<file path="config.mk">
export PLATFORM = ihp-sg13g2
export DESIGN_NAME = imem_loader
export DESIGN_NICKNAME = d
export VERILOG_FILES = /design/src/rtl/imem_loader.sv
export SDC_FILE = /design/constraint.sdc
export NUM_CORES = 1
export LEC_CHECK = 0
export BUFFER_PORTS_ARGS = -buffer_cell sg13g2_buf_2
export CAP_MARGIN = 5
export CORE_MARGIN = 18
export CORE_UTILIZATION = 40
export DETAILED_ROUTE_END_ITERATION = 12
export PLACE_DENSITY_LB_ADDON = 0.15
export SETUP_SLACK_MARGIN = 0.2
export SKIP_CTS_REPAIR_TIMING = 1
export SLEW_MARGIN = 10
export SYNTH_ARGS = -nofsm -noshare
export SYNTH_HDL_FRONTEND = slang
export SYNTH_SLANG_ARGS = --single-unit
</file>
<file path="constraint.sdc">
create_clock -name clk -period 2.7 [get_ports clk]
set_clock_uncertainty 0.1 [all_clocks]
set_input_delay 0.135 -clock clk [delete_from_list [all_inputs] [get_ports clk]]
set_output_delay 0.135 -clock clk [all_outputs]
set_load 0.005 [all_outputs]
</file>
<file path="src/rtl/imem_loader.sv">
// Instruction-memory loader: packs a valid/ready byte stream MSB-first into 32-bit words
// and writes them to imem at 0,4,8,...; optional trailing XOR checksum via IMEM_LOADER_CHECKSUM_EN.
module imem_loader #(
  parameter int ADDR_W      = 8,
  parameter int DEPTH_WORDS = 64
) (
  input  logic              clk,
  input  logic              rst,
  input  logic              start,
  input  logic [ADDR_W-2:0] num_words,
  input  logic              byte_valid,
  input  logic [7:0]        byte_data,
  output logic              byte_ready,
  output logic              wr_en,
  output logic [ADDR_W-1:0] wr_addr,
  output logic [31:0]       wr_data,
  output logic              busy,
  output logic              cpu_hold,
  output logic              done,
  output logic [ADDR_W-2:0] words_written,
  output logic              chk_err
);

  localparam int CW = ADDR_W - 1;

  typedef enum logic [2:0] {
    IDLE,
    RECV,
    WRITE,
`ifdef IMEM_LOADER_CHECKSUM_EN
    CHECK,
`endif
    DONE
  } state_t;

  state_t          state;
  logic [CW-1:0]   cnt;
  logic [CW-1:0]   word_idx;
  logic [1:0]      byte_idx;
  logic [23:0]     shift;
`ifdef IMEM_LOADER_CHECKSUM_EN
  logic [7:0]      xsum;
`else
  assign chk_err = 1'b0;
`endif

  function automatic logic [CW-1:0] sat_count(input logic [CW-1:0] n);
    return (n > CW'(DEPTH_WORDS)) ? CW'(DEPTH_WORDS) : n;
  endfunction

  assign cpu_hold = busy;

  always_ff @(posedge clk or posedge rst) begin
    if (rst) begin
      state         <= IDLE;
      byte_ready    <= 1'b0;
      wr_en         <= 1'b0;
      wr_addr       <= '0;
      wr_data       <= '0;
      busy          <= 1'b0;
      done          <= 1'b0;
      words_written <= '0;
      cnt           <= '0;
      word_idx      <= '0;
      byte_idx      <= '0;
      shift         <= '0;
`ifdef IMEM_LOADER_CHECKSUM_EN
      chk_err       <= 1'b0;
      xsum          <= '0;
`endif
    end else begin
      wr_en <= 1'b0;
      done  <= 1'b0;
      case (state)
        IDLE: begin
          if (start) begin
            busy          <= 1'b1;
            words_written <= '0;
`ifdef IMEM_LOADER_CHECKSUM_EN
            chk_err       <= 1'b0;
            xsum          <= '0;
`endif
            if (num_words == '0) begin
              state <= DONE;
              done  <= 1'b1;
            end else begin
              state      <= RECV;
              byte_ready <= 1'b1;
              cnt        <= sat_count(num_words);
              word_idx   <= '0;
              byte_idx   <= '0;
            end
          end
        end
        RECV: begin
          if (byte_valid && byte_ready) begin
            shift    <= {shift[15:0], byte_data};
            byte_idx <= byte_idx + 2'd1;
`ifdef IMEM_LOADER_CHECKSUM_EN
            xsum     <= xsum ^ byte_data;
`endif
            // Fourth byte completes the word; the write strobe appears next cycle.
            if (byte_idx == 2'd3) begin
              state      <= WRITE;
              byte_ready <= 1'b0;
              wr_en      <= 1'b1;
              wr_addr    <= {word_idx[ADDR_W-3:0], 2'b00};
              wr_data    <= {shift, byte_data};
            end
          end
        end
        WRITE: begin
          word_idx      <= word_idx + CW'(1);
          words_written <= words_written + CW'(1);
          if (word_idx + CW'(1) == cnt) begin
`ifdef IMEM_LOADER_CHECKSUM_EN
            state      <= CHECK;
            byte_ready <= 1'b1;
`else
            state <= DONE;
            done  <= 1'b1;
`endif
          end else begin
            state      <= RECV;
            byte_ready <= 1'b1;
          end
        end
`ifdef IMEM_LOADER_CHECKSUM_EN
        CHECK: begin
          if (byte_valid && byte_ready) begin
            chk_err    <= (byte_data != xsum);
            byte_ready <= 1'b0;
            state      <= DONE;
            done       <= 1'b1;
          end
        end
`endif
        DONE: begin
          busy  <= 1'b0;
          state <= IDLE;
        end
        default: begin
          busy       <= 1'b0;
          byte_ready <= 1'b0;
          state      <= IDLE;
        end
      endcase
    end
  end

endmodule

</file>
==> flow_metrics.env, run 1 <==
export IMPL_outcome="finished with violations"
export IMPL_failed_checks="max-fanout violations"
export IMPL_power_density_nw_per_um2=512.9
export IMPL_grt_max_degree=17
export IMPL_cp_common_cell="buf_1"
export IMPL_numCtsBuffers=17
export IMPL_ys_ff_latch=91
export IMPL_timing_rr_start="state[1]"
export IMPL_fin_ws_ps=1073
export IMPL_tapCellCount=0
export IMPL_postLayoutCellArea_um2=8595
export IMPL_dr_total_vias=2633
export IMPL_relSlewSlack=0.8442
export IMPL_die_h_um=169.4
export IMPL_tightest_slew_ps=390.6
export IMPL_slowest_stage="nor3_2"
export IMPL_start_util=0.4044
export IMPL_placed_area_um2=7800
export IMPL_critPathKind="reg -> reg"
export IMPL_netlist_instances=315
export IMPL_cts_htree_levels=4
export IMPL_grt_first_pass_wirelength_um=18370
export IMPL_first_pass_iters=4
export IMPL_drv_fanout=1
export IMPL_grt_pass1_vias=2860
export IMPL_drive_gt1_frac=0.2059
export IMPL_endpoint="wr_data[2]"
export IMPL_clock_latency_ps=330
export IMPL_r2r_setup_slack_ps=1070
export IMPL_cts_tree="done"
export IMPL_endpoint_kind="flop"
export IMPL_vdd_drop_max_v=0.007886
export IMPL_port_buffers=68
export IMPL_hold_viol=0
export IMPL_worst_r2r_path_depth=5
export IMPL_synth_warnings=1
export IMPL_io_pins=72
export IMPL_required_ps=2820
export IMPL_dieArea_um2=28680
export IMPL_grt_overflow_total=0
export IMPL_fin_crit_sh=0.6025
export IMPL_post_drt_wl_per_cell_um=26.31
export IMPL_critPathMaxStageDelay_ps=320
export IMPL_cp_arrival_ps=1740
export IMPL_die_x_um=169.4
export IMPL_fmax_mhz=614.7
export IMPL_place_ws_ps=1054
export IMPL_ant_nets=0
export IMPL_dr_first_iter_drc_count=142
export IMPL_maxCapViolCount=0
export IMPL_clock_sinks=91
export IMPL_track_usage=0.05691
export IMPL_power_leakage_nw=616.0
export IMPL_ys_types=32
export IMPL_num_rows=35
export IMPL_syn2layout_area_growth_pct=20.81
export IMPL_drc=0
export IMPL_gp_congestion=0.4862
export IMPL_syn_area_um2=7114
export IMPL_setup_viol=0
export IMPL_hold_class="in -> reg"
export IMPL_drv_slew=0
export IMPL_worstSetupStartpoint="state[1]"
export IMPL_finalSetupTns_ps=0
export IMPL_core_um2=17590
export IMPL_path_cells="nand2b_1 -> nor3_2 -> buf_1 -> buf_1 -> mux2_1"
export IMPL_totalWireLength_um=11630
export IMPL_diodes=0
export IMPL_dp_hpwl_um=8540
export IMPL_root_buffer="buf_4"
export IMPL_antenna_found_initial=0
export IMPL_path_clk_slew_ps=30
export IMPL_worstPathMaxFanout=8
export IMPL_synth_avg_cell_area_um2=22.58
export IMPL_nNetsFinal=458
export IMPL_r2r_end="wr_data[2]"
export IMPL_cts_buffer_depth=2
export IMPL_start_kind="flop"
export IMPL_rsz0062_at_grt="no"
export IMPL_finalCriticalPeriod_ps=1627
export IMPL_yosysSeqAreaShare=0.6266
export IMPL_vias_per_cell=5.957
state kept, by name (all words and copies together), names as in the netlist, 2 cells and up:
register / cells
wr_addr: 6
state: 2
words_written: 7
cnt: 7
byte_idx: 2
wr_data: 32
word_idx: 7
shift: 24
worst min-delay path by stage:
stage | start | to | slack (ps) | cells past startpoint
2_1_floorplan | num_words[0] | cnt[0] | 140 | 2
3_3_place_gp | words_written[6] | words_written[6] | 180 | 1
3_5_place_dp | cnt[3] | cnt[3] | 190 | 2
4_1_cts | num_words[5] | cnt[5] | -140 | 3
5_1_grt | start | state[1] | 20 | 4
6_report | start | state[1] | 30 | 4
worst max-delay path: cells and delay by family (launching register included):
family	cells	cell delay, ps
AND/OR/NAND/NOR	2	500
buffers and inverters	2	510
multiplexers	1	210
flip-flops	1	200
cells by family after synthesis:
kind of cell | count (synthesis) | synth area share
buffers and inverters | 28 | 0.02984
DFF | 91 | 0.6266
xor gates and xnor gates | 11 | 0.02244
other | 1 | 0.001020
AOI/OAI and AO/OA | 46 | 0.06449
and+or+nand+nor | 74 | 0.09207
muxes | 64 | 0.1635
routing by layer:
metal   wire length, µm  global-route usage  vias up
Metal1                -                   -     1419
Metal4               40                   0        0
Metal2             6041              0.1325     1199
Metal5                0                   0        -
Metal3             5550             0.09867       15
cell usage in the layout, fill, tap and decap left out, drive strengths merged, types with 6 or more instances in the layout:
master         n
o21ai         30
nand2         23
buf          112
mux2          64
nand2b        10
xnor2          6
dfrbpq        91
nor2          13
dlygate4sd3   23
a22oi          7
nand3          6
inv           18
where the power goes:
part / switching [mW] / total (mW) / internal [mW]
sequential: 0.222 / 2.76 / 2.54
combinational: 0.350 / 0.871 / 0.520
clock: 0.326 / 0.778 / 0.452
Yosys cell counts:
| cell | number | share of area |
|---|---|---|
| a221oi_1 | 2 | 0.0041 |
| nor2_1 | 13 | 0.013 |
| nand2_1 | 23 | 0.023 |
| nand2b_1 | 10 | 0.013 |
| nor3_1 | 3 | 0.0038 |
| xor2_1 | 5 | 0.010 |
| buf_4 | 3 | 0.0061 |
| nor4_1 | 3 | 0.0046 |
| o21ai_1 | 30 | 0.038 |
| mux2_1 | 63 | 0.16 |
| and4_1 | 1 | 0.0020 |
| a21oi_1 | 2 | 0.0026 |
| xnor2_1 | 6 | 0.012 |
| and3_2 | 1 | 0.0018 |
| nand3_1 | 6 | 0.0077 |
| nor4_2 | 1 | 0.0031 |
| nand4_1 | 2 | 0.0031 |
| a21o_1 | 5 | 0.0089 |
| or4_1 | 1 | 0.0020 |
| nor2b_1 | 3 | 0.0038 |
| buf_2 | 6 | 0.0077 |
| or2_1 | 2 | 0.0026 |
| nor3_2 | 1 | 0.0023 |
| and2_2 | 1 | 0.0015 |
| mux2_2 | 1 | 0.0028 |
| inv_1 | 13 | 0.0099 |
| and2_1 | 2 | 0.0026 |
| dfrbpq_1 | 91 | 0.63 |
| tielo | 1 | 0.0010 |
| nor2b_2 | 1 | 0.0018 |
| a22oi_1 | 7 | 0.011 |
| buf_1 | 6 | 0.0061 |
stage by stage:
stage,cells,utilization,power (mW),hold slack (ps)
6_report,442,0.4886,4.408,27.35
5_1_grt,442,0.4886,4.649,21.90
4_1_cts,419,0.4673,4.439,-135.5
3_5_place_dp,397,0.4434,3.654,187.7
3_3_place_gp,397,0.4434,3.646,182.7
2_1_floorplan,317,-,3.289,143.9
cell type report:
class	count	area, µm²
inverters	13	70.76
repair buffers	118	1188
tie cells	3	21.77
clock buffers	17	391.9
multi-input cells	195	2437
fillers	994	8996
clock inverters	5	27.22
flip-flops and latches	91	4458
Power figures use the tool's default switching activity.
==> run 2: changes to the inputs <==
ABC_AREA = 1   (was not set)
clock period = 1.3 ns   (was 2.7 ns; I/O delays follow)
==> run 2 against run 1 <==
The run ends with negative hold slack, max-fanout violations, negative setup slack unresolved. Worst hold slack got worse by 55 ps. Synthesized area decreased by 1.3%. Sequential power increased by 120%. Final area increased by 15%. Clock power increased by 120%. Register-to-register slack got worse by 1100 ps.
==> flow_metrics.env, run 2 <==
export IMPL_track_usage=0.06223
export IMPL_tightest_slew_ps=227.5
export IMPL_critPathKind="reg -> reg"
export IMPL_cp_common_cell="nand2_2"
export IMPL_path_cells="nand2_2 -> nor2_2 -> nand4_1 -> xnor2_1 -> xnor2_1 -> nand2_2 -> nand2_2 -> nand2_2 -> nand2_1"
export IMPL_critPathMaxStageDelay_ps=220
export IMPL_hp_start="byte_valid"
export IMPL_port_buffers=68
export IMPL_dr_first_iter_drc_count=131
export IMPL_synth_most_common_cell="dfrbpq_1"
export IMPL_io_pins=72
export IMPL_r2r_setup_slack_ps=-20
export IMPL_syn_area_um2=7020
export IMPL_drive_gt1_frac=0.3907
export IMPL_required_ps=1420
export IMPL_syn2layout_area_growth_pct=40.73
export IMPL_totalWireLength_um=13600
export IMPL_postLayoutCellArea_um2=9879
export IMPL_worstHoldPathCells=6
export IMPL_cts_buffer_depth=2
export IMPL_rsz0062_at_grt="yes"
export IMPL_cp_depth=9
export IMPL_post_drt_wl_per_cell_um=23.41
export IMPL_regMostFlops="wr_data"
export IMPL_power_leakage_nw=525.7
export IMPL_start_kind="flop"
export IMPL_largest_register_ff_count=32
export IMPL_path_clk_slew_ps=30
export IMPL_power_density_nw_per_um2=1042
export IMPL_setup_viol=2
export IMPL_reg_top3="wr_data x32, shift x24"
export IMPL_final_cell_mix="dfrbpq_1, buf_2, nand2_1"
export IMPL_vdd_drop_max_v=0.01848
export IMPL_relSlewSlack=0.9093
export IMPL_cp_arrival_ps=1440
export IMPL_fin_crit_sh=1.019
export IMPL_yosysSeqAreaShare=0.6350
export IMPL_die_x_um=168.5
export IMPL_start_util=0.4138
export IMPL_grt_overflow_total=0
export IMPL_synth_top_area_frac=0.6350
export IMPL_r2r_end="byte_ready"
export IMPL_clock_latency_ps=340
export IMPL_min_delay_worst_endpoint="shift[18]"
export IMPL_holdWs_ps=-27.52
export IMPL_finalCriticalPeriod_ps=1325
export IMPL_core_um2=16960
export IMPL_fin_ws_ps=-24.81
export IMPL_ant_nets=0
export IMPL_vias_per_cell=5.408
export IMPL_grt_first_pass_wirelength_um=19680
export IMPL_place_ws_ps=20.40
export IMPL_clock_sinks=91
export IMPL_timing_rr_start="word_idx[0]"
export IMPL_synth_avg_cell_area_um2=17.55
export IMPL_root_buffer="buf_4"
export IMPL_num_rows=34
export IMPL_grt_max_degree=17
export IMPL_tapCellCount=0
export IMPL_ys_ff_latch=91
export IMPL_ys_types=22
export IMPL_dr_total_vias=3142
export IMPL_failed_checks="negative hold slack, max-fanout violations, negative setup slack"
export IMPL_slowest_stage="dfrbpq_2"
export IMPL_cts_htree_levels=4
export IMPL_cts_tree="done"
export IMPL_first_pass_iters=4
export IMPL_synth_common_cells="dfrbpq_1, nand2_1, inv_1"
export IMPL_fmax_mhz=754.8
export IMPL_layout_commonest_cell="dfrbpq_1"
export IMPL_nNetsFinal=588
export IMPL_gp_congestion=0.5094
export IMPL_dieArea_um2=28380
export IMPL_worstPathMaxFanout=6
export IMPL_synth_ff_type="dfrbpq_1"
export IMPL_worst_r2r_path_depth=9
export IMPL_synth_warnings=1
export IMPL_drv_slew=0
export IMPL_hold_class="in -> reg"
export IMPL_endpoint_kind="flop"
export IMPL_netlist_instances=400
export IMPL_grt_pass1_vias=3086
export IMPL_yosys_area_top_type="dfrbpq_1"
export IMPL_p_total_mw=10.30
export IMPL_drc=0
export IMPL_antenna_found_initial=0
export IMPL_die_h_um=168.5
export IMPL_numCtsBuffers=17
export IMPL_dp_hpwl_um=9453
export IMPL_path_buf_inv=0
export IMPL_hold_viol=2
export IMPL_synth_area_top_cells="dfrbpq_1, nand2_1, o21ai_1, a21oi_1, nor2_1"
export IMPL_outcome="finished with violations"
export IMPL_diodes=0
export IMPL_crit_family="simple AND/OR/NAND/NOR gates"
export IMPL_maxCapViolCount=0
export IMPL_drv_fanout=1
export IMPL_placed_area_um2=7856
run 2: changes by cell type in the layout (fill, tap and decap cells not counted), sizes merged, moves of 38 or more:
cell | before | now
buf | 112 | 174
mux2 | 64 | 8
nand2 | 23 | 74
a21oi | 2 | 42
inv | 18 | 57
nor2 | 13 | 51
run 2: per-layer routing:
layer | part of all wire | global-route usage | routed length (µm) | up-vias
Metal1 | - | - | - | 1697
Metal2 | 0.53 | 0.1472 | 7219 | 1403
Metal3 | 0.46 | 0.1061 | 6246 | 39
Metal4 | 0.0090 | 0 | 123 | 3
Metal5 | 0.00081 | 0 | 11 | -
run 2: cell families after synthesis:
family,share of synthesized area
other,0.001034
AOI/OAI and AO/OA,0.1111
and+or+nand+nor,0.1561
xor gates and xnor gates,0.01034
buffers and inverters,0.06565
muxes,0.02068
DFF,0.6350
run 2: area by class of cell:
| type | instances | area [µm²] |
|---|---|---|
| clock buffers | 26 | 457.2 |
| repair buffers | 165 | 2185 |
| tie cells | 3 | 21.77 |
| clock inverters | 5 | 27.22 |
| multi-input cells | 239 | 2408 |
| flip-flops and latches | 91 | 4473 |
| fillers | 899 | 7085 |
| inverters | 52 | 308.4 |
run 2: report_power, final:
| part | switching [mW] | internal (mW) |
|---|---|---|
| sequential | 0.478 | 5.46 |
| clock | 0.721 | 1.02 |
| combinational | 1.29 | 1.33 |
| total | 2.49 | 7.81 |
run 2: metrics by stage:
| stage | hold slack [ps] | cells | setup TNS [ps] | utilization |
|---|---|---|---|---|
| detailed placement | 141.2 | 498 | 0 | 0.4631 |
| CTS | -217.5 | 529 | -14.25 | 0.4917 |
| floorplan | 64.39 | 402 | 0 | - |
| global placement | 135.1 | 498 | 0 | 0.4631 |
| finish | -27.52 | 581 | -26.56 | 0.5824 |
| global route | -47.00 | 581 | -232.0 | 0.5824 |
run 2: worst min-delay path, stage by stage:
cell     delay (ps)
buf_2            60
nand2_2          40
nor2_2           50
buf_8            80
nand2_1          30
o21ai_1          40
run 2: worst max path at each step:
stage	end	from	slack, ps
floorplan	byte_ready	word_idx[1]	170
global placement	shift[7]	state[0]	40
detailed placement	shift[7]	state[0]	20
CTS	shift[7]	state[0]	-10
global route	byte_ready	word_idx[0]	-100
finish	byte_ready	word_idx[0]	-20
==> run 3: changes to the inputs <==
CELL_PAD_IN_SITES_DETAIL_PLACEMENT = 1   (was not set)
CELL_PAD_IN_SITES_GLOBAL_PLACEMENT = 1   (was not set)
==> run 3 against run 2 <==
The run still ends with negative hold slack, max-fanout violations, negative setup slack unresolved. Critical path depth fell by 1. Flip-flop and latch count stayed put. Power up 1.9%. Combinational power increased by 6%. Final area rose by 1.6%. Clock-buffer cell count rose by 1. Sequential share of layout area fell by 0.72 points. Cell count shrank 0.52%. Worst hold slack improved by 2.1 ps. Register-to-register slack worse by 60 ps. Worst setup slack got worse by 56 ps. Critical endpoint is now state[1]. Largest cell class unchanged. Largest power group unchanged.
==> flow_metrics.env, run 3 (synthesized netlist as in run 2, its figures left out) <==
export IMPL_cts_tree="done"
export IMPL_drv_slew=0
export IMPL_fin_crit_sh=1.062
export IMPL_hp_start="byte_valid"
export IMPL_setup_viol=4
export IMPL_clock_latency_ps=340
export IMPL_placed_cells=497
export IMPL_failed_checks="negative hold slack, max-fanout violations, negative setup slack"
export IMPL_num_rows=34
export IMPL_vias_per_cell=5.517
export IMPL_gp_congestion=0.4772
export IMPL_worstSetupStartpoint="word_idx[0]"
export IMPL_worst_r2r_path_depth=8
export IMPL_hold_viol=2
export IMPL_post_drt_wl_per_cell_um=25.76
export IMPL_worstPathMaxFanout=6
export IMPL_required_ps=1400
export IMPL_drive_gt1_frac=0.4100
export IMPL_p_total_mw=10.49
export IMPL_dieArea_um2=28380
export IMPL_dr_total_vias=3189
export IMPL_holdWs_ps=-25.39
export IMPL_clock_sinks=91
export IMPL_cp_arrival_ps=1480
export IMPL_layout_commonest_cell="dfrbpq_1"
export IMPL_fin_cells=578
export IMPL_critPathKind="reg -> reg"
export IMPL_track_usage=0.06415
export IMPL_start_util=0.4138
export IMPL_metal3_length_um=6150
export IMPL_totalWireLength_um=14890
export IMPL_place_ws_ps=-14.10
export IMPL_core_um2=16960
export IMPL_grt_pass1_vias=3270
export IMPL_io_pins=72
export IMPL_start_kind="flop"
export IMPL_rsz0062_at_grt="yes"
export IMPL_fin_ws_ps=-80.34
export IMPL_drc=0
export IMPL_hold_class="in -> reg"
export IMPL_grt_max_degree=17
export IMPL_timing_rr_start="word_idx[0]"
export IMPL_worstHoldPathCells=6
export IMPL_tightest_slew_ps=241.9
export IMPL_reg_top3="wr_data x32, shift x24"
export IMPL_maxCapViolCount=0
export IMPL_final_cell_mix="dfrbpq_1, buf_2, nand2_1"
export IMPL_numCtsBuffers=17
export IMPL_grt_first_pass_wirelength_um=20760
export IMPL_vdd_drop_max_v=0.01220
export IMPL_regMostFlops="wr_data"
export IMPL_power_density_nw_per_um2=1045
export IMPL_grt_overflow_total=0
export IMPL_dp_hpwl_um=10030
export IMPL_dr_first_iter_drc_count=116
export IMPL_root_buffer="buf_4"
export IMPL_port_buffers=68
export IMPL_cts_htree_levels=4
export IMPL_utilization=0.5918
export IMPL_tapCellCount=0
export IMPL_wl_metal4_um=185
export IMPL_fmax_mhz=724.5
export IMPL_wl_metal2_um=8537
export IMPL_first_pass_iters=4
export IMPL_syn2layout_area_growth_pct=43.01
export IMPL_nNetsFinal=584
export IMPL_ant_nets=0
export IMPL_path_clk_slew_ps=40
export IMPL_antenna_found_initial=0
export IMPL_cts_buffer_depth=2
export IMPL_die_h_um=168.5
export IMPL_outcome="finished with violations"
export IMPL_endpoint_kind="flop"
export IMPL_die_x_um=168.5
export IMPL_finalCriticalPeriod_ps=1380
export IMPL_diodes=0
export IMPL_drv_fanout=1
export IMPL_power_leakage_nw=466.8
export IMPL_relSlewSlack=0.9035
export IMPL_largest_register_ff_count=32
## run 3: changes by cell type in the layout (fill, tap and decap cells not counted), sizes merged
| cell | before | now |
|---|---|---|
| buf | 174 | 171 |
## run 3: worst paths after layout
kind | slack, ps | to
worst max-delay path | -80 | state[1]
worst min-delay path | -30 | shift[14]
worst max register to register | -80 | state[1]
worst min register to register | 190 | shift[20]
max in group asynchronous | 420 | wr_data[24]
min in group asynchronous | 240 | word_idx[1]
## run 3: metrics by stage
step	TNS, ps	area, µm²
floorplan	0	7044
global placement	0	7871
detailed placement	-14.10	7871
CTS	-17.89	8363
global route	-880.7	10040
finish	-116.7	10040
## run 3: layer usage
layer | part of all wire | global-route usage | vias up
Metal5 | 0.00094 | 0 | -
Metal4 | 0.012 | 0.001772 | 2
Metal3 | 0.41 | 0.1023 | 25
Metal2 | 0.57 | 0.1593 | 1470
Metal1 | - | - | 1692
## run 3: worst max-delay path, stage by stage (launching register included)
cell      delay (ps)
dfrbpq_2         220
nand2_2          100
nor2_2           100
nand4_1          160
xnor2_1          150
xnor2_1          130
nand2_2          110
buf_1             90
a21oi_1           90
## run 3: final cells by class
| cell class | instances | area, µm² |
|---|---|---|
| Clock buffer | 27 | 464.5 |
| Clock inverter | 5 | 27.22 |
| Fill cell | 1058 | 6926 |
| Multi-Input combinational cell | 239 | 2444 |
| Tie cell | 3 | 21.77 |
| Sequential cell | 91 | 4473 |
| Inverter | 52 | 308.4 |
| Timing Repair Buffer | 161 | 2301 |
## run 3: power by group
group / switching (mW) / total [mW] / internal [mW]
registers: 0.486 / 5.95 / 5.46
logic: 1.40 / 2.77 / 1.37
clock network: 0.747 / 1.77 / 1.03
